==> src/rtl/lsu_pkg.sv <==
// ---------------------------------------------------------------------------
// lsu_pkg
// Shared definitions for the load/store unit:
//   - access-size encodings (size_e)
//   - FSM state enumeration (state_e)
//   - byte-lane mask constants and small lane helpers used by both the
//     sequencer and the combinational lane aligner
// ---------------------------------------------------------------------------
package lsu_pkg;

  typedef enum logic [1:0] {
    SIZE_BYTE     = 2'b00,
    SIZE_HALF     = 2'b01,
    SIZE_WORD     = 2'b10,
    SIZE_WORD_ALT = 2'b11   // behaves exactly like SIZE_WORD
  } size_e;

  typedef enum logic [2:0] {
    IDLE,
    LOAD,
    MERGE,
    WRITE,
    RESP
  } state_e;

  // Byte-enable patterns before they are shifted to the addressed lane.
  localparam logic [3:0] LANE_MASK_BYTE = 4'b0001;
  localparam logic [3:0] LANE_MASK_HALF = 4'b0011;
  localparam logic [3:0] LANE_MASK_WORD = 4'b1111;

  // Both word encodings have bit 1 set.
  function automatic logic is_word(size_e size);
    return size[1];
  endfunction

  // First byte lane touched by the access. Misaligned low bits are dropped:
  // a half uses only addr[1], a word always starts at lane 0.
  function automatic logic [1:0] lane_base(size_e size, logic [1:0] addr_lo);
    logic [1:0] base;
    case (size)
      SIZE_BYTE: base = addr_lo;
      SIZE_HALF: base = {addr_lo[1], 1'b0};
      default:   base = 2'b00;
    endcase
    return base;
  endfunction

  function automatic logic [3:0] lane_mask(size_e size);
    logic [3:0] mask;
    case (size)
      SIZE_BYTE: mask = LANE_MASK_BYTE;
      SIZE_HALF: mask = LANE_MASK_HALF;
      default:   mask = LANE_MASK_WORD;
    endcase
    return mask;
  endfunction

  function automatic logic is_misaligned(size_e size, logic [1:0] addr_lo);
    return ((size == SIZE_HALF) && addr_lo[0]) || (is_word(size) && (addr_lo != 2'b00));
  endfunction

endpackage

==> src/rtl/lsu_if.sv <==
// ---------------------------------------------------------------------------
// lsu_if
// Core-side request/response bundle of the load/store unit.
//   req_valid/req_ready   : request handshake (ready only while idle)
//   req_we                : 1 = store, 0 = load
//   req_addr, req_wdata   : byte address, LSB-aligned store data
//   req_size, req_unsigned: access size, zero-extend loads
//   resp_valid            : one-cycle completion pulse
//   resp_rdata, resp_err  : extended load data (0 for stores), misalign abort
// Modports: master = core side, slave = load/store unit.
// ---------------------------------------------------------------------------
interface lsu_if;
  logic        req_valid;
  logic        req_ready;
  logic        req_we;
  logic [31:0] req_addr;
  logic [31:0] req_wdata;
  logic [1:0]  req_size;
  logic        req_unsigned;
  logic        resp_valid;
  logic [31:0] resp_rdata;
  logic        resp_err;

  modport master (
    output req_valid, req_we, req_addr, req_wdata, req_size, req_unsigned,
    input  req_ready, resp_valid, resp_rdata, resp_err
  );

  modport slave (
    input  req_valid, req_we, req_addr, req_wdata, req_size, req_unsigned,
    output req_ready, resp_valid, resp_rdata, resp_err
  );
endinterface

==> src/rtl/lsu_lane_align.sv <==
// ---------------------------------------------------------------------------
// lsu_lane_align
// Purely combinational lane logic for the load/store unit.
//   rd_word    : word read from memory
//   addr_lo    : low two bits of the byte address
//   size       : access size
//   zero_ext   : 1 = zero-extend loads, 0 = sign-extend
//   wdata      : LSB-aligned store data
//   load_data  : selected lane, extended to 32 bits
//   store_word : rd_word with the addressed lanes replaced by wdata
// Little-endian: byte k of the word occupies bits 8k+7:8k.
// ---------------------------------------------------------------------------
module lsu_lane_align
  import lsu_pkg::*;
(
  input  logic [31:0] rd_word,
  input  logic [1:0]  addr_lo,
  input  size_e       size,
  input  logic        zero_ext,
  input  logic [31:0] wdata,
  output logic [31:0] load_data,
  output logic [31:0] store_word
);

  logic [1:0]  base;
  logic [4:0]  shift;
  logic [7:0]  lane_byte;
  logic [15:0] lane_half;
  logic [31:0] wdata_shifted;
  logic [3:0]  byte_en;

  always_comb begin
    base          = lane_base(size, addr_lo);
    shift         = {base, 3'b000};
    lane_byte     = rd_word[shift +: 8];
    lane_half     = rd_word[{base[1], 4'b0000} +: 16];
    wdata_shifted = wdata << shift;
    byte_en       = lane_mask(size) << base;

    case (size)
      SIZE_BYTE: load_data = zero_ext ? {24'd0, lane_byte} : {{24{lane_byte[7]}}, lane_byte};
      SIZE_HALF: load_data = zero_ext ? {16'd0, lane_half} : {{16{lane_half[15]}}, lane_half};
      default:   load_data = rd_word;
    endcase
  end

  // Per-lane merge: enabled lanes take the shifted store data, the rest keep
  // the word that was read back.
  generate
    for (genvar gi = 0; gi < 4; gi++) begin : g_lane
      assign store_word[8*gi +: 8] = byte_en[gi] ? wdata_shifted[8*gi +: 8] : rd_word[8*gi +: 8];
    end
  endgenerate

endmodule

==> src/rtl/load_store_unit.sv <==
// ---------------------------------------------------------------------------
// load_store_unit
// Sequences single load/store requests from the core onto a word-wide memory
// with a combinational read port. Sub-word stores do read-merge-write.
//   CLK, RST_N : clock, asynchronous active-low reset
//   core       : lsu_if.slave request/response port
//   MEM_WE     : one-cycle word write enable
//   MEM_A      : word-aligned byte address (0 when no access is in flight)
//   MEM_WD     : full write word
//   MEM_RD     : combinational read word of MEM_A
// Configuration macro: LSU_MISALIGN_TRAP_EN
//   defined   : misaligned half/word requests skip memory and answer with
//               resp_err=1 one cycle after acceptance
//   undefined : misaligned low address bits are ignored, resp_err stays 0
// Latency from acceptance to resp_valid: load 2, word store 2,
// byte/half store 3, trapped access 1.
// ---------------------------------------------------------------------------
module load_store_unit
  import lsu_pkg::*;
(
  input  logic        CLK,
  input  logic        RST_N,
  lsu_if.slave        core,
  output logic        MEM_WE,
  output logic [31:0] MEM_A,
  output logic [31:0] MEM_WD,
  input  logic [31:0] MEM_RD
);

  state_e      state_reg;
  logic [31:0] addr_reg;
  logic [31:0] wdata_reg;
  size_e       size_reg;
  logic        zero_ext_reg;

  logic        mem_we_reg;
  logic [31:0] mem_a_reg;
  logic [31:0] mem_wd_reg;
  logic        resp_valid_reg;
  logic [31:0] resp_rdata_reg;
  logic        resp_err_reg;

  size_e       req_size;
  logic [31:0] req_addr_aligned;
  logic [31:0] load_data;
  logic [31:0] store_word;

  assign req_size         = size_e'(core.req_size);
  assign req_addr_aligned = {core.req_addr[31:2], 2'b00};

  // Lane logic works on the registered request so it is stable for the
  // whole LOAD/MERGE cycle while MEM_RD is sampled.
  lsu_lane_align u_align (
    .rd_word    (MEM_RD),
    .addr_lo    (addr_reg[1:0]),
    .size       (size_reg),
    .zero_ext   (zero_ext_reg),
    .wdata      (wdata_reg),
    .load_data  (load_data),
    .store_word (store_word)
  );

  always_ff @(posedge CLK or negedge RST_N) begin
    if (!RST_N) begin
      state_reg      <= IDLE;
      addr_reg       <= '0;
      wdata_reg      <= '0;
      size_reg       <= SIZE_BYTE;
      zero_ext_reg   <= 1'b0;
      mem_we_reg     <= 1'b0;
      mem_a_reg      <= '0;
      mem_wd_reg     <= '0;
      resp_valid_reg <= 1'b0;
      resp_rdata_reg <= '0;
      resp_err_reg   <= 1'b0;
    end else begin
      // Pulsed outputs default low; each state re-asserts them as needed.
      mem_we_reg     <= 1'b0;
      resp_valid_reg <= 1'b0;

      case (state_reg)
        IDLE: begin
          if (core.req_valid) begin
            addr_reg     <= core.req_addr;
            wdata_reg    <= core.req_wdata;
            size_reg     <= req_size;
            zero_ext_reg <= core.req_unsigned;
`ifdef LSU_MISALIGN_TRAP_EN
            if (is_misaligned(req_size, core.req_addr[1:0])) begin
              state_reg      <= RESP;
              resp_valid_reg <= 1'b1;
              resp_rdata_reg <= '0;
              resp_err_reg   <= 1'b1;
            end else
`endif
            if (!core.req_we) begin
              state_reg <= LOAD;
              mem_a_reg <= req_addr_aligned;
            end else if (is_word(req_size)) begin
              // Full-word store needs no read; write in the very next cycle.
              state_reg  <= WRITE;
              mem_a_reg  <= req_addr_aligned;
              mem_we_reg <= 1'b1;
              mem_wd_reg <= core.req_wdata;
            end else begin
              state_reg <= MERGE;
              mem_a_reg <= req_addr_aligned;
            end
          end
        end

        LOAD: begin
          state_reg      <= RESP;
          mem_a_reg      <= '0;
          resp_valid_reg <= 1'b1;
          resp_rdata_reg <= load_data;
          resp_err_reg   <= 1'b0;
        end

        MERGE: begin
          // MEM_A stays on the same word for the following write.
          state_reg  <= WRITE;
          mem_we_reg <= 1'b1;
          mem_wd_reg <= store_word;
        end

        WRITE: begin
          state_reg      <= RESP;
          mem_a_reg      <= '0;
          mem_wd_reg     <= '0;
          resp_valid_reg <= 1'b1;
          resp_rdata_reg <= '0;
          resp_err_reg   <= 1'b0;
        end

        RESP: begin
          state_reg <= IDLE;
        end

        default: begin
          state_reg <= IDLE;
        end
      endcase
    end
  end

  // Only decoded from the state register, so it drops to 1 asynchronously
  // with reset as well.
  assign core.req_ready  = (state_reg == IDLE);
  assign core.resp_valid = resp_valid_reg;
  assign core.resp_rdata = resp_rdata_reg;
  // Never set outside the trap path, so it is constant 0 in the default build.
  assign core.resp_err   = resp_err_reg;

  assign MEM_WE = mem_we_reg;
  assign MEM_A  = mem_a_reg;
  assign MEM_WD = mem_wd_reg;

endmodule

==> src/flat_wrapper.sv <==
// flat-port wrapper written by rule: the top's interface ports become plain ports
module load_store_unit_flat import lsu_pkg::*;
  (CLK, RST_N, MEM_WE, MEM_A, MEM_WD, MEM_RD, core_req_valid, core_req_we, core_req_addr, core_req_wdata, core_req_size, core_req_unsigned, core_req_ready, core_resp_valid, core_resp_rdata, core_resp_err);
  lsu_if core_i ();
  input  logic CLK;
  input  logic RST_N;
  output logic MEM_WE;
  output logic [31:0] MEM_A;
  output logic [31:0] MEM_WD;
  input  logic [31:0] MEM_RD;
  input wire logic [$bits(core_i.req_valid)-1:0] core_req_valid;
  input wire logic [$bits(core_i.req_we)-1:0] core_req_we;
  input wire logic [$bits(core_i.req_addr)-1:0] core_req_addr;
  input wire logic [$bits(core_i.req_wdata)-1:0] core_req_wdata;
  input wire logic [$bits(core_i.req_size)-1:0] core_req_size;
  input wire logic [$bits(core_i.req_unsigned)-1:0] core_req_unsigned;
  output wire logic [$bits(core_i.req_ready)-1:0] core_req_ready;
  output wire logic [$bits(core_i.resp_valid)-1:0] core_resp_valid;
  output wire logic [$bits(core_i.resp_rdata)-1:0] core_resp_rdata;
  output wire logic [$bits(core_i.resp_err)-1:0] core_resp_err;
  assign core_i.req_valid = core_req_valid;
  assign core_i.req_we = core_req_we;
  assign core_i.req_addr = core_req_addr;
  assign core_i.req_wdata = core_req_wdata;
  assign core_i.req_size = core_req_size;
  assign core_i.req_unsigned = core_req_unsigned;
  assign core_req_ready = core_i.req_ready;
  assign core_resp_valid = core_i.resp_valid;
  assign core_resp_rdata = core_i.resp_rdata;
  assign core_resp_err = core_i.resp_err;
  load_store_unit u_core (.CLK(CLK), .RST_N(RST_N), .core(core_i), .MEM_WE(MEM_WE), .MEM_A(MEM_A), .MEM_WD(MEM_WD), .MEM_RD(MEM_RD));
endmodule
==> config.mk <==
export PLATFORM = asap7
export DESIGN_NAME = load_store_unit_flat
export DESIGN_NICKNAME = d
export VERILOG_FILES = /design/src/rtl/lsu_pkg.sv /design/src/rtl/lsu_if.sv /design/src/rtl/lsu_lane_align.sv /design/src/rtl/load_store_unit.sv /design/src/flat_wrapper.sv
export SDC_FILE = /design/constraint.sdc
export NUM_CORES = 1
export LEC_CHECK = 0
export BUFFER_PORTS_ARGS = -buffer_cell BUFx2_ASAP7_75t_R
export CAP_MARGIN = 0
export CELL_PAD_IN_SITES_DETAIL_PLACEMENT = 1
export CELL_PAD_IN_SITES_GLOBAL_PLACEMENT = 1
export CORE_MARGIN = 1.2
export CORE_UTILIZATION = 44
export CORNER = WC
export DETAILED_ROUTE_END_ITERATION = 16
export HOLD_SLACK_MARGIN = 3.0
export PLACE_DENSITY_LB_ADDON = 0.25
export SYNTH_ARGS = -nofsm -noshare
export SYNTH_HDL_FRONTEND = slang
export SYNTH_SLANG_ARGS = --single-unit
==> constraint.sdc <==
# times in ps, capacitances in fF
create_clock -name CLK -period 455 [get_ports CLK]
set_input_delay 45.5 -clock CLK [delete_from_list [all_inputs] [get_ports CLK]]
set_output_delay 45.5 -clock CLK [all_outputs]
set_load 1 [all_outputs]
==> impl_metrics.json, run 1 <==
{
  "status": "complete, no violations",
  "drv_slew": 0,
  "crit_buf_inv": 3,
  "cpPeakStageDelay_ps": 126,
  "nFillCells": 2026,
  "initial_core_util_pct": 44.7,
  "startpoint_type": "register",
  "setup_violations": 0,
  "worstMarginPinSlew_ps": 221,
  "setup_ws_ps": 4.18,
  "htreeDepth": 4,
  "via_per_inst": 7.16,
  "syn_avg_cell_area_um2": 0.136,
  "crit_slowest_cell": "DFFASRHQNx1",
  "arrival_ps": 542,
  "yosys_warnings": 1,
  "synth_top_area_share_pct": 45.1,
  "synthArstFlopShare_pct": 100,
  "leakage_nw": 1550,
  "synthesis.area_um2": 114,
  "area_delta_synth_final_pct": 35.7,
  "cp-end-kind": "register",
  "cts_tree": "built",
  "grt_overflow": 0,
  "cts-root-buf": "BUFx4",
  "port_buffers": 199,
  "setup.worst_path.class": "register to register",
  "synth_area_leaders": "DFFASRHQNx1 45%, AO21x1 10%, AND3x1 5.9%",
  "final_util_pct": 60.7,
  "grt_max_degree": 74,
  "hpwl_mm": 2.51,
  "wire_per_inst_um": 2.51,
  "syn_inst": 842,
  "register_area_um2": 51.6,
  "vias": 10600,
  "ant_nets": 0,
  "numCtsBuffers": 17,
  "fp.dieW_um": 18.5,
  "die_y_um": 18.5,
  "synth_commonest_cells": "136 x DFFASRHQNx1, 133 x AO21x1, 128 x INVx1",
  "required_ps": 546,
  "post-place-ws_ps": 21.1,
  "grt_pass1_wl_mm": 5.60,
  "worstPathMaxFanout": 17,
  "yosys.area.top_type": "DFFASRHQNx1",
  "io-pin-count": 203,
  "clock_path_buffers": 2,
  "die_area_um2": 343,
  "place_area_um2": 137,
  "clkSlewWorstSetupHoldPaths_ps": 23,
  "clock_latency_ps": 126,
  "place_inst": 1270,
  "ys_ff_latch": 136,
  "ir_worst_vdd_uv": 4830,
  "routabilityCongestion": 0.577,
  "fmaxAchievable_mhz": 2220,
  "multi_input_area_um2": 51.1,
  "post-route-min-period_ps": 451,
  "power_mw": 1.92,
  "num-nets-final": 1447,
  "ys_seq_area_share_pct": 45.1,
  "drv_cap": 0,
  "stdcell_count": 1475,
  "layout-drive-gt1-share_pct": 42.8,
  "fin_skew_ps": 8.80,
  "drt_pass1_iterations": 5,
  "drc": 0,
  "stdcell_area_um2": 155,
  "finalHoldViolCount": 0,
  "synth.distinct_cells": 34,
  "path_cells": "BUFx3 > AND2x2 > BUFx6f > OA21x2 > OR3x1 > AOI22x1 > BUFx2",
  "cellPowerDensity_nw_per_um2": 12400,
  "fin_tns_setup_ps": 0,
  "grt_pass1_vias": 9787,
  "max-slew-margin-rel_pct": 30.9,
  "holdWs_ps": 5.60,
  "post-synth-top-count-cell": "DFFASRHQNx1",
  "path_delay_family": "buffers and inverters",
  "numClockSinks": 136,
  "ys.flop_type": "DFFASRHQNx1",
  "routed_wl_mm": 3.70,
  "fin_crit_sh_pct": 99.1,
  "hold_path.class": "input pin to register",
  "grt_usage_pct": 12.9,
  "drt_iter0_drc": 304,
  "core_um2": 255,
  "antenna-diode-count": 0,
  "num_rows": 59
}
## cell usage in the layout (no fill, tap or decap), types with 2 or more instances in the layout
| master | instances |
|---|---|
| OR2x2 | 8 |
| AND2x2 | 11 |
| AO32x1 | 14 |
| TIELOx1 | 3 |
| AND4x1 | 2 |
| NAND2x1 | 23 |
| INVx2 | 2 |
| AOI22x1 | 10 |
| BUFx5 | 4 |
| AO221x1 | 19 |
| BUFx6f | 7 |
| OA221x2 | 6 |
| BUFx10 | 21 |
| OA21x2 | 66 |
| NOR2x1 | 19 |
| AO22x1 | 18 |
| BUFx3 | 15 |
| DFFASRHQNx1 | 136 |
| AND3x1 | 76 |
| OR3x1 | 19 |
| AO21x1 | 133 |
| BUFx2 | 393 |
| NAND2x2 | 2 |
| INVx5 | 5 |
| AOI21x1 | 25 |
| INVx4 | 2 |
| OAI21x1 | 15 |
| OA211x2 | 27 |
| TIEHIx1 | 136 |
| INVx1 | 127 |
## kinds of logic (layout without fill, tap and decap cells)
kind of cell / after synthesis / after routing / share of synthesized area, %
AO/OA/AOI/OAI: 336 / 336 / 31.7
buffers and inverters: 203 / 581 / 10.2
flip-flops: 136 / 136 / 45.1
other: 2 / 139 / 0.0766
AND/OR/NAND/NOR: 165 / 165 / 12.9
## area by class of cell
type                       count  share of cell area (%)
inverter                     129                    3.66
tie                          139                    3.92
clock inverter                10                   0.771
tap                          118                    2.22
clock buffer                  22                    2.75
sequential                   136                    33.3
multi-input combinational    501                    33.0
timing repair buffer         420                    20.5
## metal layers
layer	wire, um	share of wire [%]	vias up	global-route usage [%]
M3	1860	50	836	26.8
M7	0	0	-	0
M2	1280	35	5834	29.9
M5	105	2.8	0	2.59
M4	451	12	120	3.72
M6	0	0	0	0
M1	-	-	3774	-
## final timing paths
kind | depth (start not counted) | to | slack, ps | from
min in group asynchronous | 5 | u_core.MEM_WD[31] | 17 | RST_N
worst min register to register | 1 | u_core.MEM_WD[12] | 83 | u_core.MEM_WD[12]
max in group asynchronous | 5 | u_core.wdata_reg[17] | 331 | RST_N
worst min-delay path | 5 | u_core.MEM_WD[14] | 6 | core_req_wdata[14]
worst max register to register | 7 | u_core.MEM_WD[27] | 4 | u_core.size_reg[1]
worst max-delay path | 7 | u_core.MEM_WD[27] | 4 | u_core.size_reg[1]
## report_power, final
part	total [mW]	switching (mW)	leakage (nW)	internal, mW
clock	0.286	0.124	104	0.162
combinational	1.10	0.562	1140	0.533
sequential	0.533	0.0814	309	0.452
## worst register-to-register path: cells and delay by family (launching register included)
| kind | cells | stage delay, ps |
|---|---|---|
| AND/OR/NAND/NOR | 2 | 98 |
| flip-flops | 1 | 126 |
| buffers and inverters | 3 | 136 |
| AO/OA/AOI/OAI | 2 | 58 |
## what timing repair did
item,4_1_cts,5_1_grt
endpoints found under the hold margin,188,6
endpoints found under the setup margin,1,2
hold buffers,166,6
setup buffers,1,1
gates cloned,0,0
(Power assumes the default switching activity.)
==> run 2, diff against run 1 <==
CORE_UTILIZATION = 39   (was 44)
clock period = 400 ps   (was 455 ps; I/O delays follow)
==> run 2 against run 1 <==
The flow now finishes with violations (setup timing). Via count grew 3.5%. Non-clock buffer count is 63 higher. Setup slack got worse by 19 ps. Combinational power grew 28%. Critical path depth shrank 2. Routed wire length is 6.1% higher. Global-route usage fell by 0.84 points. Fmax up 8.8%.
==> impl_metrics.json, run 2 (synthesized netlist as in run 1, its figures left out) <==
{
  "io-pin-count": 203,
  "drt_iter0_drc": 365,
  "fin_tns_setup_ps": -364,
  "grt_pass1_vias": 10200,
  "fmaxAchievable_mhz": 2410,
  "numCtsBuffers": 17,
  "nFillCells": 2178,
  "numClockSinks": 136,
  "grt_pass1_wl_mm": 5.83,
  "initial_core_util_pct": 40.0,
  "mostFrequentLayoutCells": "424 x BUFx2, 136 x DFFASRHQNx1, 136 x TIEHIx1",
  "cpPeakStageDelay_ps": 110,
  "vias": 10900,
  "via_per_inst": 7.08,
  "violations": "setup timing",
  "num_rows": 62,
  "path_cells": "BUFx6f > OA211x2 > AO221x1 > OA211x2 > AO221x2",
  "required_ps": 511,
  "fin_skew_ps": 8.11,
  "cts-root-buf": "BUFx4",
  "routed_wl_mm": 3.93,
  "clkSlewWorstSetupHoldPaths_ps": 23,
  "cts_tree": "built",
  "hpwl_mm": 2.59,
  "ant_nets": 0,
  "clock_latency_ps": 125,
  "crit_top_cell": "OA211x2",
  "fp.dieW_um": 19.5,
  "fin_crit_sh_pct": 104,
  "stdcell_area_um2": 162,
  "drv_cap": 0,
  "ir_worst_vdd_uv": 5420,
  "htreeDepth": 4,
  "cellPowerDensity_nw_per_um2": 14400,
  "leakage_nw": 1680,
  "core_um2": 286,
  "grt_overflow": 0,
  "worstMarginPinSlew_ps": 213,
  "cp-end-kind": "register",
  "grt_usage_pct": 12.1,
  "clock_path_buffers": 2,
  "drc": 0,
  "status": "finished with violations",
  "drv_slew": 0,
  "setup.worst_path.class": "register to register",
  "worstPathMaxFanout": 8,
  "multi_input_area_um2": 51.7,
  "startpoint_type": "register",
  "post-route-min-period_ps": 414,
  "drt_pass1_iterations": 4,
  "grt_max_degree": 68,
  "layout-drive-gt1-share_pct": 46.0,
  "max-slew-margin-rel_pct": 33.3,
  "num-nets-final": 1512,
  "arrival_ps": 526,
  "die_y_um": 19.5,
  "setup_violations": 50,
  "register_area_um2": 51.6,
  "place_area_um2": 138,
  "setup_ws_ps": -14.3,
  "rsz0062_at_grt": "yes",
  "antenna-diode-count": 0,
  "finalHoldViolCount": 0,
  "area_delta_synth_final_pct": 42.1,
  "crit_slowest_cell": "DFFASRHQNx1",
  "die_area_um2": 381,
  "hold_path.class": "input pin to register",
  "routabilityCongestion": 0.577,
  "port_buffers": 199,
  "wire_per_inst_um": 2.54,
  "layout.cells.most_common": "BUFx2"
}
## run 2: worst paths after layout
path	start	to	slack [ps]	cells past startpoint
worst min register to register	u_core.MEM_WD[20]	u_core.MEM_WD[20]	83	1
worst min-delay path	core_req_wdata[2]	u_core.MEM_WD[2]	8	4
max in group asynchronous	RST_N	u_core.core.resp_rdata[8]	281	5
worst max register to register	u_core.addr_reg[0]	u_core.core.resp_rdata[15]	-14	5
min in group asynchronous	RST_N	u_core.MEM_A[11]	14	5
worst max-delay path	u_core.addr_reg[0]	u_core.core.resp_rdata[15]	-14	5
## run 2: report_power, final
part / leakage, nW / total, mW / internal, mW / switching (mW)
clock: 102 / 0.319 / 0.186 / 0.133
sequential: 309 / 0.604 / 0.514 / 0.0902
combinational: 1270 / 1.41 / 0.713 / 0.693
total: 1680 / 2.33 / 1.41 / 0.917
## run 2: layout make-up
| type | count | share of cell area (%) |
|---|---|---|
| Multi-Input combinational cell | 503 | 31.9 |
| Sequential cell | 136 | 31.8 |
| Timing Repair Buffer | 483 | 23.7 |
| Tie cell | 139 | 3.75 |
| Inverter | 129 | 3.53 |
| Clock buffer | 23 | 2.71 |
| Tap cell | 124 | 2.23 |
| Clock inverter | 8 | 0.449 |
## run 2: metal layers
layer	wire [um]	track usage (%)	share of wire, %
M7	0	0	0
M3	1970	25.4	50
M2	1370	27.0	35
M4	452	3.42	12
M5	137	2.97	3.5
M6	0	0	0
## run 2: worst max-delay path, delay by kind of cell, from the launching register on
family / cells / cell delay, ps
compound gates: 4 / 248
buf+inv: 1 / 43
flops: 1 / 110
## run 2: through the flow
step	total power [mW]	worst slack [ps]	std cells	utilization, %	hold WS, ps
3_5_place_dp	1.83	-32.4	1285	48.4	65.4
2_1_floorplan	1.55	-1.90	979	-	11.8
5_1_grt	2.41	-21.2	1545	56.8	3.37
6_report	2.33	-14.3	1545	56.8	7.65
4_1_cts	2.28	-12.5	1523	56.1	3.08
3_3_place_gp	1.82	-30.7	1285	48.4	65.3
## run 2: what timing repair did
| item | CTS | global route |
|---|---|---|
| hold buffers | 182 | 6 |
| pin swaps | 13 | 18 |
| setup buffers | 19 | 15 |
| endpoints found under the setup margin | 49 | 106 |
| hold endpoints to repair | 186 | 6 |
| gates cloned | 6 | 3 |
==> run 3, diff against run 2 <==
--- a/config.mk
+++ b/config.mk
@@ -11,3 +11,3 @@
 export CELL_PAD_IN_SITES_GLOBAL_PLACEMENT = 1
-export CORE_MARGIN = 1.2
+export CORE_MARGIN = 0.5
 export CORE_UTILIZATION = 39
==> constraint.sdc (replaced) <==
# times in ps, capacitances in fF
create_clock -name CLK -period 400 [get_ports CLK]
set_input_delay 20 -clock CLK [delete_from_list [all_inputs] [get_ports CLK]]
set_output_delay 20 -clock CLK [all_outputs]
set_load 1 [all_outputs]
==> run 3 against run 2 <==
The flow still finishes with violations (setup timing). Critical path depth unchanged. Combinational power about the same. Routed wire length increased by 1.0%. Sequential share of layout area decreased by 1.2 points. Power increased by 0.52%. Sequential cell count unchanged. Design area increased by 3.9%. Global-route usage increased by 2.5 points. First-iteration DRC count decreased by 34%. Setup slack got worse by 5.5 ps. Sequential power increased by 0.8%. Critical path type unchanged. Largest cell class is now sequential cells.
==> impl_metrics.json, run 3 (synthesized netlist as in run 1, its figures left out) <==
{
  "status": "finished with violations",
  "violations": "setup timing",
  "num-nets-final": 1605,
  "dr_wl_m4_um": 410,
  "cts_tree": "built",
  "layout-drive-gt1-share_pct": 49.3,
  "grt_pass1_wl_mm": 5.86,
  "nFillCells": 2289,
  "grt_pass1_vias": 10700,
  "mostFrequentLayoutCells": "517 x BUFx2, 136 x DFFASRHQNx1, 136 x TIEHIx1",
  "numClockSinks": 136,
  "via_per_inst": 7.02,
  "final_util_pct": 58.1,
  "rsz0062_at_grt": "yes",
  "drc": 0,
  "multi_input_area_um2": 51.5,
  "grt_overflow": 0,
  "clock_latency_ps": 126,
  "layout.cells.most_common": "BUFx2",
  "ant_nets": 0,
  "drv_slew": 0,
  "routabilityCongestion": 0.595,
  "cts-root-buf": "BUFx4",
  "arrival_ps": 513,
  "fin_crit_sh_pct": 105,
  "grt_max_degree": 70,
  "power_mw": 2.34,
  "r2r-start": "u_core.size_reg[1]",
  "max-slew-margin-rel_pct": 47.5,
  "antenna-diode-count": 0,
  "port_buffers": 199,
  "worstMarginPinSlew_ps": 168,
  "combPwrFrac_pct": 60.3,
  "initial_core_util_pct": 39.4,
  "num_rows": 63,
  "ir_worst_vdd_uv": 4540,
  "wire_per_inst_um": 2.42,
  "worstPathMaxFanout": 8,
  "grt_usage_pct": 14.6,
  "vias": 11500,
  "top_layer_used": "M5",
  "post-route-min-period_ps": 420,
  "holdWs_ps": 9.40,
  "setup_ws_ps": -19.8,
  "startpoint_type": "register",
  "seq_power_share_pct": 26.0,
  "drt_pass1_iterations": 4,
  "required_ps": 493,
  "clkPwrFrac_pct": 13.7,
  "timing.rr.end": "u_core.core.resp_rdata[16]",
  "dr_wl_m3_mm": 2.06,
  "cellPowerDensity_nw_per_um2": 13900,
  "wl_m2_mm": 1.40,
  "reg2regPathDepth": 5,
  "internal_power_mw": 1.42,
  "p_sw_mw": 0.924,
  "endpoint": "u_core.core.resp_rdata[16]",
  "clkSlewWorstSetupHoldPaths_ps": 25,
  "startpoint": "u_core.size_reg[1]",
  "cp-end-kind": "register",
  "hold_path.class": "input pin to register",
  "reg2reg_setup_slack_ps": -20,
  "register_area_um2": 51.6,
  "fin_skew_ps": 8.62,
  "post-place-ws_ps": -32.7,
  "hpwl_mm": 2.48,
  "numCtsBuffers": 17,
  "setup_violations": 42,
  "drv_cap": 0,
  "leakage_nw": 1780,
  "swShare_pct": 39.4,
  "drt_iter0_drc": 240,
  "fp.dieW_um": 18.1,
  "stdcell_area_um2": 169,
  "finalHoldViolCount": 0,
  "fmaxAchievable_mhz": 2380,
  "place_area_um2": 139,
  "htreeDepth": 4,
  "die_area_um2": 328,
  "setup.worst_path.class": "register to register",
  "die_y_um": 18.1,
  "routed_wl_mm": 3.97,
  "io-pin-count": 203,
  "core_um2": 290,
  "clock_path_buffers": 2,
  "area_delta_synth_final_pct": 47.6
}
==> run 3: worst max-delay path: stages, from the launching register on <==
cell	delay, ps
DFFASRHQNx1	113
BUFx3	42
AND4x2	51
AO221x1	59
OA211x2	74
OA21x2	45
==> run 3: area by class of cell <==
| cell class | count | area share (%) |
|---|---|---|
| Clock buffer | 21 | 2.45 |
| Clock inverter | 11 | 0.631 |
| Inverter | 129 | 3.40 |
| Multi-Input combinational cell | 503 | 30.5 |
| Sequential cell | 136 | 30.6 |
| Tap cell | 126 | 2.18 |
| Tie cell | 139 | 3.61 |
| Timing Repair Buffer | 576 | 26.6 |
==> run 3: layer usage <==
metal  vias up  GRT usage [%]
M7           -              0
M6           0              0
M1        4095              -
M5           0           2.79
M3         889           31.5
M4         142           3.40
M2        6393           33.4
==> run 3: metrics by stage <==
stage	std cells	TNS [ps]
detailed placement	1297	-383
global placement	1297	-125
finish	1641	-471
floorplan	979	-12.4
global route	1641	-820
CTS	1616	-161
==> run 3: how the worst min path moves through the flow <==
stage / startpoint / to / cells after the start
2_1_floorplan: RST_N / u_core.MEM_A[10] / 0
3_3_place_gp: RST_N / u_core.wdata_reg[21] / 1
3_5_place_dp: RST_N / u_core.MEM_WD[20] / 1
4_1_cts: core_req_wdata[8] / u_core.MEM_WD[8] / 6
5_1_grt: MEM_RD[16] / u_core.core.resp_rdata[16] / 5
6_report: MEM_RD[29] / u_core.core.resp_rdata[29] / 4
==> run 3: repair_timing <==
| action | in CTS | in global routing |
|---|---|---|
| hold buffers | 270 | 15 |
| pin swaps | 28 | 31 |
| endpoints found under the setup margin | 48 | 93 |
| gates cloned | 2 | 1 |
| hold endpoints to repair | 194 | 16 |
| setup buffers | 15 | 9 |
==> run 3: power groups by stage <==
stage	logic (mW)	clock network [mW]	registers (mW)
2_1_floorplan	0.961	0	0.588
3_3_place_gp	1.22	0	0.612
3_5_place_dp	1.23	0	0.613
4_1_cts	1.36	0.323	0.605
5_1_grt	1.47	0.332	0.615
6_report	1.41	0.321	0.609
